### src/rtl/tx.sv
// Parameterised UART-style serial transmitter: start bit, LSB-first data, optional
// parity, one or two stop bits. All outputs are registered.
module tx #(
   parameter int unsigned CLK_BAUD_RATIO = 2,
   parameter int unsigned DATA_SIZE      = 8,
   parameter int unsigned PARITY         = 0,
   parameter int unsigned STOP_BITS      = 1
) (
   input  logic                 clk_in,
   input  logic                 rst_in,
   input  logic                 new_data_in,
   input  logic [DATA_SIZE-1:0] data_in,
   output logic                 tx_out,
   output logic                 busy_out
);

   localparam int unsigned CNT_W = (CLK_BAUD_RATIO > 1) ? $clog2(CLK_BAUD_RATIO) : 1;
   localparam int unsigned BIT_W = (DATA_SIZE > 2) ? $clog2(DATA_SIZE) : 1;

   typedef enum logic [2:0] {
      StIdle,
      StStart,
      StData,
      StParity,
      StStop
   } state_e;

   state_e               state_q, state_d;
   logic [CNT_W-1:0]     cnt_q, cnt_d;
   logic [BIT_W-1:0]     bit_q, bit_d;
   logic [DATA_SIZE-1:0] shift_q, shift_d;
   logic                 par_q, par_d;
   logic                 tx_q, tx_d;
   logic                 busy_q, busy_d;
   logic                 cnt_wrap;

   assign cnt_wrap = (cnt_q == CNT_W'(CLK_BAUD_RATIO - 1));

   always_comb begin
      state_d = state_q;
      cnt_d   = cnt_q;
      bit_d   = bit_q;
      shift_d = shift_q;
      par_d   = par_q;

      if (state_q != StIdle) begin
         cnt_d = cnt_wrap ? '0 : cnt_q + 1'b1;
      end

      unique case (state_q)
         StIdle: begin
            if (new_data_in) begin
               state_d = StStart;
               shift_d = data_in;
               par_d   = (PARITY == 2) ? ~(^data_in) : ^data_in;
               cnt_d   = '0;
               bit_d   = '0;
            end
         end
         StStart: begin
            if (cnt_wrap) begin
               state_d = StData;
               bit_d   = '0;
            end
         end
         StData: begin
            if (cnt_wrap) begin
               if (bit_q == BIT_W'(DATA_SIZE - 1)) begin
                  state_d = (PARITY != 0) ? StParity : StStop;
                  bit_d   = '0;
               end else begin
                  bit_d   = bit_q + 1'b1;
                  shift_d = shift_q >> 1;
               end
            end
         end
         StParity: begin
            if (cnt_wrap) begin
               state_d = StStop;
               bit_d   = '0;
            end
         end
         StStop: begin
            // bit_q doubles as the stop-bit index
            if (cnt_wrap) begin
               if (bit_q == BIT_W'(STOP_BITS - 1)) begin
                  state_d = StIdle;
                  bit_d   = '0;
               end else begin
                  bit_d = bit_q + 1'b1;
               end
            end
         end
         default: state_d = StIdle;
      endcase
   end

   // Outputs follow the next state so the line changes on the same edge as the state.
   always_comb begin
      tx_d = 1'b1;
      unique case (state_d)
         StIdle:   tx_d = 1'b1;
         StStart:  tx_d = 1'b0;
         StData:   tx_d = shift_d[0];
         StParity: tx_d = par_d;
         StStop:   tx_d = 1'b1;
         default:  tx_d = 1'b1;
      endcase
      busy_d = (state_d != StIdle);
   end

   always_ff @(posedge clk_in) begin
      if (!rst_in) begin
         state_q <= StIdle;
         cnt_q   <= '0;
         bit_q   <= '0;
         shift_q <= '0;
         par_q   <= 1'b0;
         tx_q    <= 1'b1;
         busy_q  <= 1'b0;
      end else begin
         state_q <= state_d;
         cnt_q   <= cnt_d;
         bit_q   <= bit_d;
         shift_q <= shift_d;
         par_q   <= par_d;
         tx_q    <= tx_d;
         busy_q  <= busy_d;
      end
   end

   assign tx_out   = tx_q;
   assign busy_out = busy_q;

endmodule

### config.mk
export PLATFORM = ihp-sg13g2
export DESIGN_NAME = tx
export DESIGN_NICKNAME = d
export VERILOG_FILES = /design/src/rtl/tx.sv
export SDC_FILE = /design/constraint.sdc
export NUM_CORES = 1
export LEC_CHECK = 0
export ABC_AREA = 1
export ABC_CLOCK_PERIOD_IN_PS = 1600
export BUFFER_PORTS_ARGS = -buffer_cell sg13g2_buf_2
export CORE_AREA = 22 22 85 88
export CTS_CLUSTER_DIAMETER = 120
export CTS_CLUSTER_SIZE = 5
export DETAILED_ROUTE_END_ITERATION = 8
export DIE_AREA = 0 0 107 110
export HOLD_SLACK_MARGIN = 0.03
export PLACE_DENSITY = 0.67
export SYNTH_ARGS = -nofsm -noshare
export SYNTH_HDL_FRONTEND = slang
export SYNTH_SLANG_ARGS = --single-unit
### constraint.sdc
create_clock -name clk_in -period 1.6 [get_ports clk_in]
set_input_delay 0 -clock clk_in [delete_from_list [all_inputs] [get_ports clk_in]]
set_output_delay 0 -clock clk_in [all_outputs]
set_load 0.005 [all_outputs]
### Word-level counts from Yosys, hierarchy flattened

Cells that the tools add are included.

| storage, ports and cells | value |
|---|---|
| word-level logic and storage cells | 59 |
| bits of input ports | 11 |
| output and inout port bits | 2 |
| register bits after elaboration | 18 |

| operators by class | value |
|---|---|
| add/subtract/negate cells | 2 |
| multiplexer cells | 26 |
| equal/unequal tests | 13 |
| reduce and logical (&&, ||, !) cells | 10 |

Operator list:

| kind | count |
|---|---|
| 2-to-1 mux 3 bit | 13 |
| 2-to-1 mux 8 bit | 3 |
| case mux 8 bit (2 select lines) | 1 |
| case mux 3 bit (5 select lines) | 1 |
| == test 3 x 2 -> 1 bit (second input constant) | 4 |
| case mux 3 bit (4 select lines) | 1 |
| != test 2 bit (second input constant) | 4 |
| parity 8 bit | 1 |
| == test 3 x 1 -> 1 bit (second input constant) | 2 |
| == test 3 bit (second input constant) | 2 |
| logical NOT 3 bit | 2 |
| 2-to-1 mux 1 bit | 6 |
| nonzero test 3 bit | 2 |
| AND reduction 5 bit | 1 |
| AND reduction 4 bit | 1 |
| nonzero test 4 bit | 1 |
| adder 3 x 1 -> 3 bit (second input constant) | 1 |
| case mux 1 bit (3 select lines) | 1 |
| != test 2 x 1 -> 1 bit (second input constant) | 1 |
| nonzero test 2 bit | 1 |
| OR reduction 2 bit | 1 |
| adder 1 bit (second input constant) | 1 |

### Longest topological paths before layout

| depth | value |
|---|---|
| word-level depth | 6 |
| gate-level depth with buffers | 8 |
| depth with buffers taken out | 8 |

### Worst setup path before layout

No wires, ideal clock.

| path | value |
|---|---|
| kind | register to register |
| start | register state_q[0] |
| end | register tx_q (netlist: tx_out) |
| required time | 1481 ps |
| setup time | 119 ps |
| buffers on the path | 0 |
| path slack | 677 ps |
| period minus slack after synthesis | 923 ps |
| cell stages (with the launch flop) | 9 |
| arrival | 804 ps |
| cells stage by stage | dfrbpq_1 -> nor2_2 -> nand3_1 -> inv_4 -> nor2_2 -> nand2_2 -> nand2_2 -> a21oi_2 -> nand2_2 |

| between the ends | value |
|---|---|
| cells in the longest elaborated chain, start to end | 5 |
| elaborated cells on any way between the ends | 19 |
| classes of those cells | eq/ne (7); mux (11); reduce/logical (1) |

RTL lines:

| item | RTL line | RTL |
|---|---|---|
| start, declared | 28 | `state_e state_q, state_d;` |
| start signal, assigned | 114 | `state_q <= StIdle;` |
| start signal, assigned | 122 | `state_q <= state_d;` |
| 2-to-1 mux 3 bit, on equally long branches | 86, 68 |  |
| 2-to-1 mux 3 bit, on equally long branches | 85, 67 |  |
| case mux 3 bit (5 select lines) | 50 | `unique case (state_q)` |
| == test 3 x 2 -> 1 bit or == test 3 x 1 -> 1 bit (tied branches) | 101 | `unique case (state_d)` |
| case mux 1 bit (3 select lines) (*) | 101 |  |
| end signal, assigned | 127 | `tx_q <= tx_d;` |
| end, declared | 33 | `logic tx_q, tx_d;` |

Mark *: on every way between the ends. The rest lies on a longest branch, timed or not.
A chain may end at the register's enable or synchronous reset.

### Worst setup path in the final report

Same ends and word-level chain as after synthesis.

==> flow_metrics.py <==
metrics = {
    "outcome": {
        "outcome": "finished, final reports clean",
    },
    "power": {
        "power_frac_clock_pct": 17.4,
        "leakagePower_nw": 123,
        "internal_power_uw": 769,
        "seqPwrFrac_pct": 68.9,
        "switching_share_pct": 20.1,
        "ir_worst_vdd_mv": 4.71,
        "power.density_nw_per_um2": 446,
        "pwr-share-comb_pct": 13.7,
        "p_sw_uw": 194,
    },
    "die": {
        "initial_core_util_pct": 44.9,
        "taps": 0,
        "die_y_um": 110,
        "die-area_sq_um": 11800,
        "core_sq_um": 4040,
        "rows": 17,
        "pin_count": 13,
        "die_x_um": 107,
    },
    "routing": {
        "vias": 882,
        "drc": 0,
        "drtAntennaViolNets": 0,
        "drt-initial-drc-count": 27,
        "firstDrtPassIters": 4,
        "drt-vias-per-instance": 5.51,
        "wl_per_cell_um": 19.2,
        "drt-total-wl_um": 3070,
    },
    "sta": {
        "worstMarginPinSlew_ns": 0.232,
        "drv_fanout": 0,
        "holdWs_ns": 0.0553,
        "min_period_ns": 1.11,
        "finalSetupViolations": 0,
        "clock_skew_ns": 0.00777,
        "hold_violations": 0,
        "fmax_mhz": 897,
        "period_share_pct": 69.6,
        "slew_viol_final": 0,
        "tns_ns": 0,
        "timing.slew.headroom_pct": 90.8,
        "rsz0062_at_grt": "false",
    },
    "global_routing": {
        "antenna_found_initial": 0,
        "grt_max_degree": 9,
        "grt_pass1_wl_um": 4990,
        "grt_overflow": 0,
        "grt_usage_pct": 4.05,
        "grt_pass1_vias": 865,
    },
    "yosys": {
        "synth_xor_area_share_pct": 7.20,
        "synth_cell_type_count": 22,
        "synth_ff_type": "dfrbpq_1",
        "synth-compound-area-share_pct": 15.0,
        "synth_simple_gate_area_share_pct": 24.8,
        "synthMuxAreaShare_pct": 0,
        "synth_area_per_cell_sq_um": 15.1,
        "synth_seq_area_share_pct": 48.6,
        "synth_warnings": 1,
        "ys_seq_elements": 18,
        "synth_comb_area_leader": "simple AND/OR/NAND/NOR gates",
        "netlist_area_sq_um": 1810,
        "netlist_instances": 120,
    },
    "clock_network": {
        "cts_root_buffer": "buf_2",
        "cts.sinks": 18,
        "cts_tree": "built",
        "cts.clk_slew.worst_paths_ns": 0.05,
        "cts_buffers": 5,
        "clock_latency_ns": 0.19,
        "cts_buffer_depth": 2,
        "htreeDepth": 2,
    },
    "worst_setup_path": {
        "start_kind": "flip-flop",
        "end_kind": "flip-flop",
        "r2r_slack_ns": 0.49,
        "arrival_ns": 1.19,
        "required_ns": 1.68,
        "criticalPathCategory": "reg2reg",
        "worstPathMaxFanout": 8,
    },
    "placement": {
        "io_buffers": 12,
        "dpl.hpwl_um": 2420,
        "place_congestion": 0.491,
    },
    "cells_and_area": {
        "layout.nets": 171,
        "n_antenna_cell": 0,
        "synthToLayoutAreaGrowth_pct": 19.0,
        "drive_above_1_share_pct": 16.9,
    },
    "hold_path": {
        "hold_path.class": "in2reg",
    },
    "job": {
        "cap_violations": 0,
    },
}
-- routing by layer --
metal,share of wire (%),wire [um],track usage (%),vias to the layer above
Metal3,42,1290,6.43,28
Metal5,0,0,0,-
Metal1,-,-,-,478
Metal4,3.4,104,0,0
Metal2,54,1670,10.2,376
-- logic make-up after synthesis --
group,count (synthesis)
AND/OR/NAND/NOR,53
AO/OA/AOI/OAI,28
flip-flops,18
buffers and inverters,11
XOR/XNOR,9
other,1
-- power groups by stage --
stage	clock network [mW]	registers [mW]	logic, mW
after floorplan	0	0.669	0.0895
after global placement	0	0.672	0.123
after detailed placement	0	0.673	0.127
after CTS	0.174	0.664	0.132
after global routing	0.191	0.665	0.150
final	0.168	0.663	0.132
-- sequential cells by signal, indices dropped and copies added (netlist names) --
signal	flops
tx_out	1
cnt_q	1
state_q	3
shift_q	8
par_q	1
bit_q	3
busy_out	1
-- timing repair --
item | 4_1_cts | 5_1_grt
hold endpoints to repair | 6 | 0
setup buffers | 0 | 0
gates resized for setup | 0 | 0
hold buffers | 3 | 0
-- area by class of cell --
type,count,area [sq um]
clock buffer,5,45.4
clock inverter,2,10.9
tie,18,131
inverter,10,65.3
timing repair buffer,17,172
sequential,18,882
fill,245,1880
multi-input combinational,90,853
-- synthesized netlist by cell type, types with 2 or more instances --
| library cell | number | area (sq um) |
|---|---|---|
| xnor2_1 | 5 | 72.6 |
| nor2_2 | 3 | 32.7 |
| inv_1 | 8 | 43.5 |
| nand3_1 | 7 | 63.5 |
| xor2_1 | 4 | 58.1 |
| a21oi_1 | 15 | 136 |
| inv_4 | 2 | 21.8 |
| dfrbpq_1 | 18 | 882 |
| nand2_1 | 20 | 145 |
| nand2b_1 | 3 | 27.2 |
| a22oi_1 | 7 | 75.9 |
| nand2_2 | 4 | 43.5 |
| o21ai_1 | 5 | 45.4 |
| nor2_1 | 8 | 58.1 |
| nor3_1 | 4 | 36.3 |
-- final timing paths --
path                                                 to  depth (start not counted)                     from
worst max-delay path                  tx_out$_SDFF_PN1_                          7    state_q[0]$_SDFF_PN0_
worst min-delay path            shift_q[1]$_SDFFE_PN0P_                          3               data_in[1]
worst max register to register        tx_out$_SDFF_PN1_                          7    state_q[0]$_SDFF_PN0_
worst min register to register  shift_q[2]$_SDFFE_PN0P_                          2  shift_q[2]$_SDFFE_PN0P_
-- cells in the final DEF (no fill, tap or decap), drive strengths merged --
cell type and count:
a21oi 16, a22oi 7, and2 1, and3 1
buf 19, dfrbpq 18, dlygate4sd3 3, inv 12
nand2 24, nand2b 3, nand3 7, nand3b 1
nor2 11, nor2b 1, nor3 4, o21ai 5
tiehi 18, xnor2 5, xor2 4
-- critical path, stage by stage (launching register included) --
cell      delay, ns
dfrbpq_1       0.21
nor2_2         0.09
nand3_1        0.23
inv_4          0.05
buf_1          0.17
nand3_1        0.14
nand3_1        0.07
nand2_2        0.04
-- per-stage QoR --
| stage | area [sq um] | power, mW | worst slack [ns] | cells | util, % |
|---|---|---|---|---|---|
| finish | 2160 | 0.963 | 0.486 | 160 | 53.4 |
| global route | 2160 | 1.01 | 0.367 | 160 | 53.4 |
| CTS | 2160 | 0.969 | 0.488 | 160 | 53.4 |
| detailed placement | 2050 | 0.801 | 0.507 | 150 | 50.8 |
| global placement | 2050 | 0.795 | 0.548 | 150 | 50.8 |
| floorplan | 1940 | 0.759 | 0.677 | 137 | - |
No activity file was read; power rests on OpenSTA's default activity.
